### src/rtl/ctech_lib_clk_gate_ctrl_pkg.sv
// -----------------------------------------------------------------------------
// ctech_clk_gate_ctrl_pkg
//   Shared types and sizing helpers for the per-domain clock-gating controller.
//
//   cg_state_e : per-domain gating state
//     CG_RUN   - clock running, domain active (or held on by a wake condition)
//     CG_IDLE  - clock running, counting idle cycles toward the hysteresis limit
//     CG_GATED - clock stopped
//     CG_WAKE  - clock restarted, waiting WAKE_LAT cycles before declaring RUN
//
//   cg_cnt_w() : counter width able to hold both the hysteresis compare value
//                and the wake latency count.
// -----------------------------------------------------------------------------
package ctech_clk_gate_ctrl_pkg;

    typedef enum logic [1:0] {
        CG_RUN   = 2'd0,
        CG_IDLE  = 2'd1,
        CG_GATED = 2'd2,
        CG_WAKE  = 2'd3
    } cg_state_e;

    // Width of the shared idle/wake counter: max(HYST_W, $clog2(WAKE_LAT+1)).
    function automatic int cg_cnt_w(input int hyst_w, input int wake_lat);
        int lat_w;
        lat_w = $clog2(wake_lat + 1);
        return (hyst_w > lat_w) ? hyst_w : lat_w;
    endfunction

    localparam int CG_HYST_W_DEF   = 8;
    localparam int CG_WAKE_LAT_DEF = 4;
    localparam int CG_CNT_W        = cg_cnt_w(CG_HYST_W_DEF, CG_WAKE_LAT_DEF);

endpackage : ctech_clk_gate_ctrl_pkg

### src/rtl/ctech_lib_clk_gate_ctrl_if.sv
// -----------------------------------------------------------------------------
// ctech_lib_clk_gate_ctrl_if
//   Per-domain traffic / wake handshake bundle between the traffic monitors
//   (master) and the clock-gating controller (slave).
//
//   busy      : master -> slave, per-domain activity indicator
//   wake_req  : master -> slave, per-domain wake request
//   force_on  : master -> slave, per-domain software keep-on override
//   wake_ack  : slave -> master, clock running and stable for that domain
//   gated_sts : slave -> master, 1 = domain clock currently gated off
//   dbg_state : slave -> master, per-domain FSM state, 2 bits per domain
//               (domain i at [2*i +: 2], encoding of cg_state_e)
//
//   Handshake: wake_req/wake_ack is a 4-phase pair. The requester raises
//   wake_req and holds it until wake_ack is seen high; the controller raises
//   wake_ack only once the domain is in RUN. The requester then drops
//   wake_req and wake_ack falls after the next clock edge. While wake_req is
//   held the domain is kept in RUN.
// -----------------------------------------------------------------------------
interface ctech_lib_clk_gate_ctrl_if #(
    parameter int N_DOM = 4
);

    logic [N_DOM-1:0]   busy;
    logic [N_DOM-1:0]   wake_req;
    logic [N_DOM-1:0]   force_on;
    logic [N_DOM-1:0]   wake_ack;
    logic [N_DOM-1:0]   gated_sts;
    logic [2*N_DOM-1:0] dbg_state;

    modport master (
        output busy,
        output wake_req,
        output force_on,
        input  wake_ack,
        input  gated_sts,
        input  dbg_state
    );

    modport slave (
        input  busy,
        input  wake_req,
        input  force_on,
        output wake_ack,
        output gated_sts,
        output dbg_state
    );

endinterface : ctech_lib_clk_gate_ctrl_if

### src/rtl/ctech_lib_clk_gate_ctrl_dom_fsm.sv
// -----------------------------------------------------------------------------
// ctech_clk_gate_dom_fsm
//   One domain's idle-hysteresis gating FSM, idle/wake counter and wake
//   acknowledge. All outputs are flops decoded from the next state, so the
//   clock-gate enable has no combinational path from the inputs.
//
//   clk          : in  free-running source clock
//   rst_b        : in  asynchronous active-low reset
//   wake_cond_i  : in  busy | wake_req | force_on | scan_mode for this domain
//   wake_req_i   : in  wake request (qualifies wake_ack)
//   hyst_cfg_i   : in  idle cycles tolerated before gating
//   en_o         : out clock-gate enable (0 only in GATED)
//   gated_sts_o  : out 1 while the domain is GATED
//   wake_ack_o   : out wake_req acknowledged, domain in RUN
//   state_o      : out current FSM state (debug)
// -----------------------------------------------------------------------------
module ctech_clk_gate_dom_fsm
    import ctech_clk_gate_ctrl_pkg::*;
#(
    parameter int HYST_W   = 8,
    parameter int WAKE_LAT = 4
) (
    input  logic              clk,
    input  logic              rst_b,
    input  logic              wake_cond_i,
    input  logic              wake_req_i,
    input  logic [HYST_W-1:0] hyst_cfg_i,
    output logic              en_o,
    output logic              gated_sts_o,
    output logic              wake_ack_o,
    output cg_state_e         state_o
);

    localparam int               CNT_W     = cg_cnt_w(HYST_W, WAKE_LAT);
    localparam logic [CNT_W-1:0] CNT_MAX   = '1;
    localparam logic [CNT_W-1:0] WAKE_LAST = CNT_W'(WAKE_LAT - 1);

    cg_state_e        state_q, state_d;
    logic [CNT_W-1:0] cnt_q, cnt_d;
    logic [CNT_W-1:0] cnt_inc;
    logic [CNT_W-1:0] hyst_ext;
    logic             en_q, gated_sts_q, wake_ack_q;

    assign hyst_ext = CNT_W'(hyst_cfg_i);

    // Saturating increment: the counter holds at all-ones instead of wrapping.
    assign cnt_inc = (cnt_q == CNT_MAX) ? cnt_q : cnt_q + CNT_W'(1);

    always_comb begin
        state_d = state_q;
        cnt_d   = cnt_q;
        case (state_q)
            CG_RUN: begin
                if (!wake_cond_i) begin
                    state_d = CG_IDLE;
                    cnt_d   = '0;
                end
            end
            CG_IDLE: begin
                // A wake condition beats an expiring hysteresis count.
                if (wake_cond_i) begin
                    state_d = CG_RUN;
                    cnt_d   = '0;
                end else if (cnt_q >= hyst_ext) begin
                    // >= so that lowering hyst_cfg below the current count
                    // gates at the very next edge.
                    state_d = CG_GATED;
                end else begin
                    cnt_d = cnt_inc;
                end
            end
            CG_GATED: begin
                if (wake_cond_i) begin
                    state_d = CG_WAKE;
                    cnt_d   = '0;
                end
            end
            CG_WAKE: begin
                // The wake sequence always completes; no abort on a dropped
                // wake condition.
                if (cnt_q == WAKE_LAST) begin
                    state_d = CG_RUN;
                    cnt_d   = '0;
                end else begin
                    cnt_d = cnt_inc;
                end
            end
            default: begin
                state_d = CG_RUN;
                cnt_d   = '0;
            end
        endcase
    end

    always_ff @(posedge clk or negedge rst_b) begin
        if (!rst_b) begin
            state_q     <= CG_RUN;
            cnt_q       <= '0;
            en_q        <= 1'b1;
            gated_sts_q <= 1'b0;
            wake_ack_q  <= 1'b0;
        end else begin
            state_q     <= state_d;
            cnt_q       <= cnt_d;
            en_q        <= (state_d != CG_GATED);
            gated_sts_q <= (state_d == CG_GATED);
            wake_ack_q  <= wake_req_i & (state_d == CG_RUN);
        end
    end

    assign en_o        = en_q;
    assign gated_sts_o = gated_sts_q;
    assign wake_ack_o  = wake_ack_q;
    assign state_o     = state_q;

endmodule : ctech_clk_gate_dom_fsm

### src/rtl/ctech_lib_clk_gate_te.sv
// -----------------------------------------------------------------------------
// ctech_lib_clk_gate_te
//   Behavioural model of the latch-based integrated clock gate with test
//   enable. The enable is captured by a latch that is transparent while clk is
//   low, so changes on en/te only take effect at the next rising edge and the
//   gated clock never glitches.
//
//   clk    : in  source clock
//   en     : in  functional enable
//   te     : in  test enable (scan), ORed with en
//   clkout : out gated clock
// -----------------------------------------------------------------------------
module ctech_lib_clk_gate_te (
    input  logic clk,
    input  logic en,
    input  logic te,
    output logic clkout
);

    logic en_l;

    always_latch begin
        if (!clk) begin
            en_l <= en | te;
        end
    end

    assign clkout = clk & en_l;

endmodule : ctech_lib_clk_gate_te

### src/rtl/ctech_lib_clk_gate_ctrl.sv
// -----------------------------------------------------------------------------
// ctech_lib_clk_gate_ctrl
//   Per-domain idle-hysteresis clock-gating controller for N_DOM gated clock
//   domains. Each domain runs an independent FSM that drives the enable of
//   its own ctech_lib_clk_gate_te cell. scan_mode drives te of every gate and
//   also acts as a wake condition so all FSMs settle in RUN during scan;
//   leaving scan restarts the hysteresis from RUN.
//
//   clk        : in   free-running source clock
//   rst_b      : in   asynchronous active-low reset
//   scan_mode  : in   DFT mode, forces all gated clocks on
//   hyst_cfg   : in   idle cycles tolerated before gating (all domains)
//   dom        : slave modport of ctech_lib_clk_gate_ctrl_if
//                (busy, wake_req, force_on in; wake_ack, gated_sts,
//                 dbg_state out)
//   gclk       : out  gated clocks, one per domain
// -----------------------------------------------------------------------------
module ctech_lib_clk_gate_ctrl
    import ctech_clk_gate_ctrl_pkg::*;
#(
    parameter int N_DOM    = 4,
    parameter int HYST_W   = 8,
    parameter int WAKE_LAT = 4
) (
    input  logic                 clk,
    input  logic                 rst_b,
    input  logic                 scan_mode,
    input  logic [HYST_W-1:0]    hyst_cfg,
    ctech_lib_clk_gate_ctrl_if.slave dom,
    output logic [N_DOM-1:0]     gclk
);

    logic [N_DOM-1:0]   wake_cond;
    logic [N_DOM-1:0]   en;
    logic [N_DOM-1:0]   ack;
    logic [N_DOM-1:0]   sts;
    logic [2*N_DOM-1:0] state_flat;

    assign wake_cond = dom.busy | dom.wake_req | dom.force_on | {N_DOM{scan_mode}};

    for (genvar i = 0; i < N_DOM; i++) begin : g_dom
        cg_state_e state;

        ctech_clk_gate_dom_fsm #(
            .HYST_W   (HYST_W),
            .WAKE_LAT (WAKE_LAT)
        ) u_fsm (
            .clk         (clk),
            .rst_b       (rst_b),
            .wake_cond_i (wake_cond[i]),
            .wake_req_i  (dom.wake_req[i]),
            .hyst_cfg_i  (hyst_cfg),
            .en_o        (en[i]),
            .gated_sts_o (sts[i]),
            .wake_ack_o  (ack[i]),
            .state_o     (state)
        );

        assign state_flat[2*i +: 2] = state;

        ctech_lib_clk_gate_te u_cg (
            .clk    (clk),
            .en     (en[i]),
            .te     (scan_mode),
            .clkout (gclk[i])
        );
    end

    assign dom.wake_ack  = ack;
    assign dom.gated_sts = sts;
    assign dom.dbg_state = state_flat;

endmodule : ctech_lib_clk_gate_ctrl

### src/flat_wrapper.sv
// flat-port wrapper written by rule: the top's interface ports become plain ports
module ctech_lib_clk_gate_ctrl_flat import ctech_clk_gate_ctrl_pkg::*;
#(
    parameter int N_DOM    = 4,
    parameter int HYST_W   = 8,
    parameter int WAKE_LAT = 4
)
  (clk, rst_b, scan_mode, hyst_cfg, gclk, dom_busy, dom_wake_req, dom_force_on, dom_wake_ack, dom_gated_sts, dom_dbg_state);
  ctech_lib_clk_gate_ctrl_if #(.N_DOM(N_DOM)) dom_i ();
  input  logic clk;
  input  logic rst_b;
  input  logic scan_mode;
  input  logic [HYST_W-1:0] hyst_cfg;
  output logic [N_DOM-1:0] gclk;
  input wire logic [$bits(dom_i.busy)-1:0] dom_busy;
  input wire logic [$bits(dom_i.wake_req)-1:0] dom_wake_req;
  input wire logic [$bits(dom_i.force_on)-1:0] dom_force_on;
  output wire logic [$bits(dom_i.wake_ack)-1:0] dom_wake_ack;
  output wire logic [$bits(dom_i.gated_sts)-1:0] dom_gated_sts;
  output wire logic [$bits(dom_i.dbg_state)-1:0] dom_dbg_state;
  assign dom_i.busy = dom_busy;
  assign dom_i.wake_req = dom_wake_req;
  assign dom_i.force_on = dom_force_on;
  assign dom_wake_ack = dom_i.wake_ack;
  assign dom_gated_sts = dom_i.gated_sts;
  assign dom_dbg_state = dom_i.dbg_state;
  ctech_lib_clk_gate_ctrl #(.N_DOM(N_DOM), .HYST_W(HYST_W), .WAKE_LAT(WAKE_LAT)) u_core (.clk(clk), .rst_b(rst_b), .scan_mode(scan_mode), .hyst_cfg(hyst_cfg), .dom(dom_i), .gclk(gclk));
endmodule
### config.mk
export PLATFORM = asap7
export DESIGN_NAME = ctech_lib_clk_gate_ctrl_flat
export DESIGN_NICKNAME = d
export VERILOG_FILES = /design/src/rtl/ctech_lib_clk_gate_ctrl_pkg.sv /design/src/rtl/ctech_lib_clk_gate_ctrl_if.sv /design/src/rtl/ctech_lib_clk_gate_ctrl_dom_fsm.sv /design/src/rtl/ctech_lib_clk_gate_te.sv /design/src/rtl/ctech_lib_clk_gate_ctrl.sv /design/src/flat_wrapper.sv
export SDC_FILE = /design/constraint.sdc
export NUM_CORES = 1
export LEC_CHECK = 0
export ABC_AREA = 1
export ABC_CLOCK_PERIOD_IN_PS = 565
export BUFFER_PORTS_ARGS = -buffer_cell BUFx4_ASAP7_75t_R
export CAP_MARGIN = 5
export CORE_AREA = 1 1 12 12.2
export CORNER = TC
export CTS_CLUSTER_SIZE = 14
export DETAILED_ROUTE_END_ITERATION = 12
export DIE_AREA = 0 0 13 13.2
export GPL_TIMING_DRIVEN = 0
export PLACE_DENSITY = 0.81
export SKIP_CTS_REPAIR_TIMING = 1
export SLEW_MARGIN = 40
export SYNTH_ARGS = -nofsm -noshare
export SYNTH_HDL_FRONTEND = slang
export SYNTH_SLANG_ARGS = --single-unit
### constraint.sdc
# times in ps, capacitances in fF
create_clock -name clk -period 565 [get_ports clk]
set_input_delay 28.25 -clock clk [delete_from_list [all_inputs] [get_ports clk]]
set_output_delay 28.25 -clock clk [all_outputs]
set_load 10 [all_outputs]
**Word-level counts from Yosys, hierarchy flattened**

Index checks and enable logic that the tools add are counted.
Widths: inputs -> output; s select.

- Logic and storage cells: 155
- Output and inout bits: 20
- Bits in latches: 4
- Register bits: 52
- Bits of input ports: 23

- Mux-type cells: 56
- Add/subtract/negate cells: 4
- Equality and inequality tests: 40
- $lt $le $gt $ge: 4
- Reductions and logical operators: 12
- Bitwise logic cells: 15

Operators by type and width:

| operator | count |
|---|---|
| $mux 8 | 24 |
| $pmux 8 s4 | 4 |
| $mux 2 | 20 |
| $add 8x1->8 const B | 4 |
| $eq 8x2->1 const B | 4 |
| $eq 8x8->1 const B | 4 |
| $ge 8x8->1 | 4 |
| $pmux 2 s4 | 4 |
| $eq 2x2->1 const B | 12 |
| $logic_not 2->1 | 8 |
| $ne 2x2->1 const B | 8 |
| $ne 3x2->1 const B | 4 |
| $or 4x4->4 | 3 |
| $reduce_and 3->1 | 4 |
| $and 1x1->1 | 8 |
| $eq 2x1->1 const B | 4 |
| $ne 2x1->1 const B | 4 |
| $mux 1 | 4 |
| $or 1x1->1 | 4 |

**Logic depth before layout (Yosys ltp)**

Gate-level depths: netlist of the first run.

- Depth in word-level cells: 7
- Gate-level depth with buffers: 11
- Mapped depth without buffers: 9

**Hierarchy**

A second synthesis of the first run with hierarchy kept.

- Cells, all modules: 641
- Area total of the unflattened synthesis: 75.772 um^2

Modules (own cells, without submodules):

| module | area each (um^2) | seq. area each (um^2) | instances | cells an instance |
|---|---|---|---|---|
| ctech_clk_gate_dom_fsm at u_core.g_dom[1].u_fsm ... | 18.050 | 4.928 | 3 | 153 |
| ctech_clk_gate_dom_fsm at u_core.g_dom[0].u_fsm | 18.181 | 4.928 | 1 | 150 |
| ctech_lib_clk_gate_te | 0.569 | 0.000 | 4 | 5 |
| ctech_lib_clk_gate_ctrl | 1.166 | 0.000 | 1 | 12 |

==> impl_metrics.sql, run 1 <==
INSERT INTO impl_metrics (metric_group, metric, value, unit) VALUES
('run_status', 'run_status', 'complete, no violations', ''),
('cts', 'clkTransAtPathRegs', '29', 'ps'),
('critical_path', 'r2r.worst_path.cells', '1', ''),
('hold_path', 'hold_path.class', 'input port to flop', ''),
('floorplan', 'floorplan.core_area', '121.3', 'um^2'),
('synthesis', 'synthesis.yosys.warnings', '1', ''),
('synthesis', 'yosys-top-cells-count', '83 x INVx1_ASAP7_75t_R, 83 x NOR2x1_ASAP7_75t_R, 80 x NAND2x1_ASAP7_75t_R', ''),
('place', 'place.port_buffers', '37', ''),
('synthesis', 'synthesis.instances', '587', ''),
('sta', 'total_negative_setup_slacks', '0', 'ps'),
('floorplan', 'floorplan.die.height', '13.20', 'um'),
('floorplan', 'fp.dieW', '13', 'um'),
('floorplan', 'die_area', '171.6', 'um^2'),
('sta', 'final-hold-violation-count', '0', ''),
('drt', 'antenna_violating_nets_left', '0', ''),
('synthesis', 'synth_top_area_share', '0.2771', ''),
('synthesis', 'synth.top_cells.by_area', 'DFFASRHQNx1_ASAP7_75t_R 28%, OAI21x1_ASAP7_75t_R 10%, NOR2x1_ASAP7_75t_R 10%', ''),
('sta', 'finalClockSkew', '3.745', 'ps'),
('sta', 'setup-violations-final', '0', ''),
('drt', 'wl_per_cell', '1.606', 'um'),
('drt', 'drt-pass1-iter-count', '3', ''),
('floorplan', 'design.portCount', '43', ''),
('critical_path', 'critPathMaxFanout', '1', ''),
('synthesis', 'syn_area_per_cell', '0.1212', 'um^2'),
('drt', 'detailroute.via_count', '5001', ''),
('critical_path', 'cp-start-kind', 'latch', ''),
('floorplan', 'start_util', '0.5862', ''),
('drt', 'route.detailed.drc', '0', ''),
('grt', 'first_global_vias', '4898', ''),
('sta', 'rsz0062_at_grt', 'no', ''),
('power', 'totalPowerFinal', '0.0006364', 'W'),
('finish', 'nFillCells', '686', ''),
('floorplan', 'floorplan.rows', '41', ''),
('cts', 'clk_latency', '84', 'ps'),
('synthesis', 'synth_async_sr_flop_share', '0.9286', ''),
('run', 'drv_cap', '0', ''),
('critical_path', 'worst_r2r_startpoint', 'u_core.g_dom[0].u_fsm.en_o$_DFF_PN1_', ''),
('grt', 'global_route_wire_length_before_repair', '2119', 'um'),
('grt', 'grt_max_degree', '53', ''),
('finish', 'flow.area_growth_from_synthesis', '15.23', '%'),
('power', 'power_density', '7764', 'nW/um^2'),
('sta', 'worst_slew_margin_relative_to_its_limit', '0.3072', ''),
('synthesis', 'synth.cell_area', '71.14', 'um^2'),
('critical_path', 'critPathArrivalTime', '496', 'ps'),
('power', 'vdd_drop_max', '0.007387', 'V'),
('critical_path', 'setup.worst_path.end', 'gclk[2]', ''),
('cts', 'tritoncts_clock_tree', 'built', ''),
('finish', 'antenna_cells', '0', ''),
('synthesis', 'postSynthRegisterBits', '56', ''),
('finish', 'fraction_of_layout_instances_using_a_drive_strength_above_1', '0.2528', ''),
('critical_path', 'crit_start', 'u_core.g_dom[2].u_cg.en_l$_DLATCH_N_', ''),
('place', 'globalplace.congestion', '0.5338', ''),
('critical_path', 'critical_path.endpoint_type', 'output port', ''),
('critical_path', 'worst-r2r-setup-slack', '205', 'ps'),
('critical_path', 'r2r-end', 'u_core.g_dom[0].u_cg.en_l$_DLATCH_N_', ''),
('power', 'power.leakage', '63.98', 'nW'),
('synthesis', 'synth_ff_type', 'DFFASRHQNx1_ASAP7_75t_R', ''),
('place', 'dp_hpwl', '963.9', 'um'),
('synthesis', 'post_synth_num_cell_types', '39', ''),
('sta', 'maxSlewViolCount', '0', ''),
('drt', 'avgViaCountPerCell', '6.363', ''),
('critical_path', 'path_class', 'latch to output port', ''),
('drt', 'drt_first_iter_violations', '76', ''),
('critical_path', 'critPathRequiredTime', '537', 'ps'),
('synthesis', 'synth.largest_area_cell', 'DFFASRHQNx1_ASAP7_75t_R', ''),
('sta', 'worst_pin_slew', '221.7', 'ps'),
('grt', 'globalRouteTotalUtil', '0.09366', ''),
('drt', 'routed_wirelength', '1262', 'um'),
('grt', 'grt_overflow_total', '0', ''),
('finish', 'final_stage_net_count', '726', '');
through the flow:
stage                     std cells  instance area [um^2]  setup WS, ps    util  hold slack (ps)
after floorplan                 638                 73.37         161.8       -            1.582
after global placement          757                 79.53         143.7  0.6554            58.42
after detailed placement        757                 79.53         143.7  0.6554            59.39
after CTS                       769                 80.73         40.61  0.6653           -35.31
after global routing            786                 81.97         34.94  0.6755           0.2110
final                           786                 81.97         40.81  0.6755            3.222
worst min-delay path by stage:
stage                               start                                     endpoint  cells after the start
final                     dom_wake_req[1]   u_core.g_dom[1].u_fsm.wake_ack_o$_DFF_PN0_                      4
after CTS                 dom_wake_req[2]   u_core.g_dom[2].u_fsm.wake_ack_o$_DFF_PN0_                      3
after floorplan                     rst_b         u_core.g_dom[0].u_fsm.en_o$_DFF_PN1_                      0
after detailed placement            rst_b  u_core.g_dom[2].u_fsm.gated_sts_o$_DFF_PN0_                      1
after global placement              rst_b  u_core.g_dom[2].u_fsm.gated_sts_o$_DFF_PN0_                      1
after global routing      dom_wake_req[1]   u_core.g_dom[1].u_fsm.wake_ack_o$_DFF_PN0_                      4
logic make-up (layout without fill, tap and decap cells):
| family | after synthesis | count (layout) | share of synthesized area |
|---|---|---|---|
| other | 1 | 52 | 0.0006149 |
| XOR/XNOR | 23 | 23 | 0.05267 |
| adder cells (fa/ha/maj) | 4 | 4 | 0.007379 |
| AO/OA/AOI/OAI | 143 | 143 | 0.2308 |
| latches | 4 | 4 | 0.01230 |
| buffers and inverters | 130 | 196 | 0.1113 |
| flip-flops | 52 | 52 | 0.2771 |
| AND/OR/NAND/NOR | 230 | 230 | 0.3078 |
cell type report:
class	count	area, um^2	share of cell area
Sequential cell	56	20.59	0.2512
Tie cell	52	2.274	0.02775
Tap cell	82	2.391	0.02917
Timing Repair Buffer	50	4.607	0.05621
Clock buffer	15	1.516	0.01850
Buffer	36	3.601	0.04393
Clock inverter	1	0.08748	0.001067
Inverter	94	4.316	0.05265
Multi-Input combinational cell	400	42.59	0.5196
worst max-delay path, stage by stage (launching register included):
cell                delay [ps]
DLLx1_ASAP7_75t_R           49
AND2x2_ASAP7_75t_R          19
BUFx2_ASAP7_75t_R           18
BUFx4_ASAP7_75t_R           34
flip-flops by register name (all words and copies together) (netlist names):
register and flops:
u_core.g_dom.u_fsm.cnt_q 32, u_core.g_dom.u_fsm.state_o 8, u_core.g_dom.u_cg.en_l 4, u_core.g_dom.u_fsm.en_o 4
u_core.g_dom.u_fsm.gated_sts_o 4, u_core.g_dom.u_fsm.wake_ack_o 4
per-layer routing:
layer	up-vias	track usage	wire, um
M1	2007	-	-
M7	-	0	0
M6	0	0	0
M4	47	0.03042	98
M5	0	0.03017	46
M3	215	0.1896	646
M2	2732	0.2087	469
power by group:
part	leakage (nW)	switching [W]	total, W	internal (W)
Sequential	8.91	0.0000273	0.000156	0.000128
Clock	2.45	0.0000830	0.000145	0.0000623
Combinational	52.6	0.000218	0.000335	0.000117
Total	64.0	0.000328	0.000636	0.000308
layout by cell type (no fill, tap or decap), types with 3 or more instances in the layout:
| cell | Yosys | final |
|---|---|---|
| NAND2x2_ASAP7_75t_R | 6 | 6 |
| BUFx6f_ASAP7_75t_R | 4 | 4 |
| AND2x2_ASAP7_75t_R | 18 | 18 |
| OA21x2_ASAP7_75t_R | 11 | 11 |
| BUFx4_ASAP7_75t_R | 0 | 46 |
| AOI21x1_ASAP7_75t_R | 43 | 43 |
| XNOR2x2_ASAP7_75t_R | 6 | 6 |
| INVx2_ASAP7_75t_R | 9 | 9 |
| NAND3x1_ASAP7_75t_R | 9 | 9 |
| NAND2x1_ASAP7_75t_R | 80 | 80 |
| TIEHIx1_ASAP7_75t_R | 1 | 52 |
| BUFx3_ASAP7_75t_R | 8 | 8 |
| BUFx2_ASAP7_75t_R | 19 | 37 |
| OAI21x1_ASAP7_75t_R | 63 | 63 |
| BUFx4f_ASAP7_75t_R | 3 | 4 |
| NOR2x1_ASAP7_75t_R | 83 | 83 |
| OR4x1_ASAP7_75t_R | 3 | 3 |
| AO21x1_ASAP7_75t_R | 17 | 17 |
| XOR2x2_ASAP7_75t_R | 13 | 13 |
| OAI22x1_ASAP7_75t_R | 3 | 3 |
| INVx1_ASAP7_75t_R | 83 | 83 |
| AND4x1_ASAP7_75t_R | 7 | 7 |
| DLLx1_ASAP7_75t_R | 4 | 4 |
| AND3x1_ASAP7_75t_R | 9 | 9 |
| NOR3x1_ASAP7_75t_R | 7 | 7 |
| DFFASRHQNx1_ASAP7_75t_R | 52 | 52 |
| MAJx2_ASAP7_75t_R | 4 | 4 |
| OR2x2_ASAP7_75t_R | 4 | 4 |
(Power assumes the default switching activity.)
==> run 2: changes to the inputs <==
- CORE_AREA: 1 1 12 12.2 -> 1 1 17.4 17.6
- DIE_AREA: 0 0 13 13.2 -> 0 0 18.4 18.6
- PLACE_DENSITY: 0.81 -> default
- SKIP_CTS_REPAIR_TIMING: 1 -> default
- SLEW_MARGIN: 40 -> 20
==> run 2 against run 1 <==
Total power about the same. Clock skew up 1.1 ps. Combinational power about the same. Routed wire length up 9.9%. Sequential power about the same. Global-route usage down 4.3 points. Core utilization down 36 points.
==> impl_metrics.sql, run 2 (synthesis gave the netlist of run 1 again) <==
INSERT INTO impl_metrics (metric_group, metric, value, unit) VALUES
('floorplan', 'die_area', '342.2', 'um^2'),
('grt', 'global_route_wire_length_before_repair', '2232', 'um'),
('critical_path', 'r2r-end', 'u_core.g_dom[3].u_cg.en_l$_DLATCH_N_', ''),
('sta', 'final-hold-violation-count', '0', ''),
('power', 'power_density', '7606', 'nW/um^2'),
('critical_path', 'critPathRequiredTime', '537', 'ps'),
('drt', 'drt_first_iter_violations', '54', ''),
('critical_path', 'worst-r2r-setup-slack', '205', 'ps'),
('finish', 'registers.top_by_ff_count', 'u_core.g_dom.u_fsm.cnt_q', ''),
('critical_path', 'crit_start', 'u_core.g_dom[1].u_cg.en_l$_DLATCH_N_', ''),
('sta', 'worst_slew_margin_relative_to_its_limit', '0.6257', ''),
('critical_path', 'worst_r2r_startpoint', 'u_core.g_dom[3].u_fsm.en_o$_DFF_PN1_', ''),
('sta', 'final.setup.worst_slack', '43.81', 'ps'),
('finish', 'fraction_of_layout_instances_using_a_drive_strength_above_1', '0.2560', ''),
('drt', 'avgViaCountPerCell', '5.918', ''),
('critical_path', 'crit_path_max_incr_delay', '48', 'ps'),
('finish', 'flow.area_growth_from_synthesis', '17.63', '%'),
('sta', 'rsz0062_at_grt', 'no', ''),
('sta', 'setup-violations-final', '0', ''),
('drt', 'wl_per_cell', '1.673', 'um'),
('drt', 'routed_wirelength', '1387', 'um'),
('sta', 'maxSlewViolCount', '0', ''),
('grt', 'grt_busiest_layer', 'M2', ''),
('grt', 'grt_util_m3', '0.09810', ''),
('sta', 'worst_pin_slew', '119.8', 'ps'),
('cts', 'clk_latency', '85', 'ps'),
('drt', 'drt-pass1-iter-count', '2', ''),
('finish', 'final_stage_net_count', '729', ''),
('critical_path', 'path_class', 'latch to output port', ''),
('finish', 'antenna_cells', '0', ''),
('run', 'drv_cap', '0', ''),
('grt', 'grt_overflow_total', '0', ''),
('power', 'power.leakage', '64.82', 'nW'),
('grt', 'globalRouteTotalUtil', '0.05115', ''),
('critical_path', 'timing.critical_path.slowest_stage_cell', 'DLLx1_ASAP7_75t_R', ''),
('finish', 'flip_flop_count_of_the_largest_register_after_layout', '32', ''),
('drt', 'antenna_violating_nets_left', '0', ''),
('sta', 'finalClockSkew', '4.834', 'ps'),
('sta', 'total_negative_setup_slacks', '0', 'ps'),
('critical_path', 'r2r.worst_path.cells', '1', ''),
('finish', 'multiInputGateArea', '42.59', 'um^2'),
('place', 'globalplace.congestion', '0.5500', ''),
('run_status', 'run_status', 'complete, no violations', ''),
('place', 'place.port_buffers', '37', ''),
('floorplan', 'floorplan.core_area', '269.5', 'um^2'),
('power', 'vdd_drop_max', '0.003478', 'V'),
('grt', 'first_global_vias', '4689', ''),
('finish', 'ff_latch_area', '20.59', 'um^2'),
('hold_path', 'hold_path.class', 'input port to flop', ''),
('finish', 'layout.cells.most_common_list', '83 x INVx1_ASAP7_75t_R, 83 x NOR2x1_ASAP7_75t_R, 80 x NAND2x1_ASAP7_75t_R, 63 x OAI21x1_ASAP7_75t_R', ''),
('grt', 'groute.layer.m2.usage', '0.1145', ''),
('critical_path', 'cp-start-kind', 'latch', ''),
('floorplan', 'floorplan.rows', '61', ''),
('finish', 'utilization', '0.3105', ''),
('floorplan', 'design.portCount', '43', ''),
('critical_path', 'critPathArrivalTime', '493', 'ps'),
('grt', 'grt_max_degree', '49', ''),
('floorplan', 'start_util', '0.2640', ''),
('floorplan', 'fp.dieW', '18.40', 'um'),
('drt', 'route.detailed.drc', '0', ''),
('floorplan', 'floorplan.die.height', '18.60', 'um'),
('cts', 'postCtsResizedCells', '0', ''),
('grt', 'grt_use_m4', '0.02054', ''),
('place', 'dp_hpwl', '1034', 'um'),
('critical_path', 'critPathMaxFanout', '1', ''),
('finish', 'nFillCells', '1345', ''),
('critical_path', 'setup.worst_path.end', 'gclk[1]', ''),
('critical_path', 'crit_path_cell_trace', 'AND2x2 > BUFx2 > BUFx4', ''),
('place', 'placement.setup.worst_slack', '143.7', 'ps'),
('critical_path', 'critical_path.endpoint_type', 'output port', ''),
('drt', 'detailroute.via_count', '4906', ''),
('cts', 'clkTransAtPathRegs', '34', 'ps'),
('cts', 'cts_setup_buffers', '0', ''),
('power', 'totalPowerFinal', '0.0006364', 'W'),
('cts', 'tritoncts_clock_tree', 'built', '');
run 2: area by class of cell:
cell class	instances	share of cell area
Multi-Input combinational cell	400	0.5090
Inverter	94	0.05158
Tap cell	122	0.04252
Tie cell	52	0.02718
Sequential cell	56	0.2460
Buffer	36	0.04304
Clock inverter	2	0.001742
Timing Repair Buffer	53	0.06221
Clock buffer	14	0.01673
run 2: critical path, delay by kind of cell, from the launching register on:
kind | cells | cell delay, ps
latches | 1 | 48
buffers and inverters | 2 | 52
and+or+nand+nor | 1 | 19
run 2: repair_timing:
item                                    in CTS  in global routing
hold buffers                                18                  0
hold endpoints to repair                    60                  0
endpoints found under the setup margin       0                  0
run 2: report_power, final:
part | total (W) | switching, W | internal, W
logic | 0.000338 | 0.000219 | 0.000119
registers | 0.000155 | 0.0000264 | 0.000128
clock network | 0.000144 | 0.0000840 | 0.0000598
run 2: how the worst min path moves through the flow:
stage | from | to | slack, ps | depth (start not counted)
after floorplan | rst_b | u_core.g_dom[0].u_fsm.en_o$_DFF_PN1_ | 2 | 0
after global placement | u_core.g_dom[2].u_fsm.en_o$_DFF_PN1_ | u_core.g_dom[2].u_cg.en_l$_DLATCH_N_ | 59 | 1
after detailed placement | u_core.g_dom[2].u_fsm.en_o$_DFF_PN1_ | u_core.g_dom[2].u_cg.en_l$_DLATCH_N_ | 59 | 1
after CTS | hyst_cfg[3] | u_core.g_dom[3].u_fsm.cnt_q[2]$_DFFE_PN0P_ | 5 | 6
after global routing | hyst_cfg[3] | u_core.g_dom[3].u_fsm.cnt_q[2]$_DFFE_PN0P_ | 6 | 6
final | hyst_cfg[3] | u_core.g_dom[3].u_fsm.cnt_q[2]$_DFFE_PN0P_ | 7 | 6
run 2: metrics by stage:
stage               hold slack (ps)  instances  area, um^2
floorplan                     1.582        638       73.37
global placement              58.94        797       80.70
detailed placement            59.09        797       80.70
CTS                           5.259        827       83.15
global route                  6.024        829       83.67
finish                        6.957        829       83.67
run 2: routing by layer:
layer / part of all wire / routed length (um)
M2: 0.41 / 564
M7: 0 / 0
M6: 0 / 0
M3: 0.48 / 672
M4: 0.071 / 98
M5: 0.037 / 51
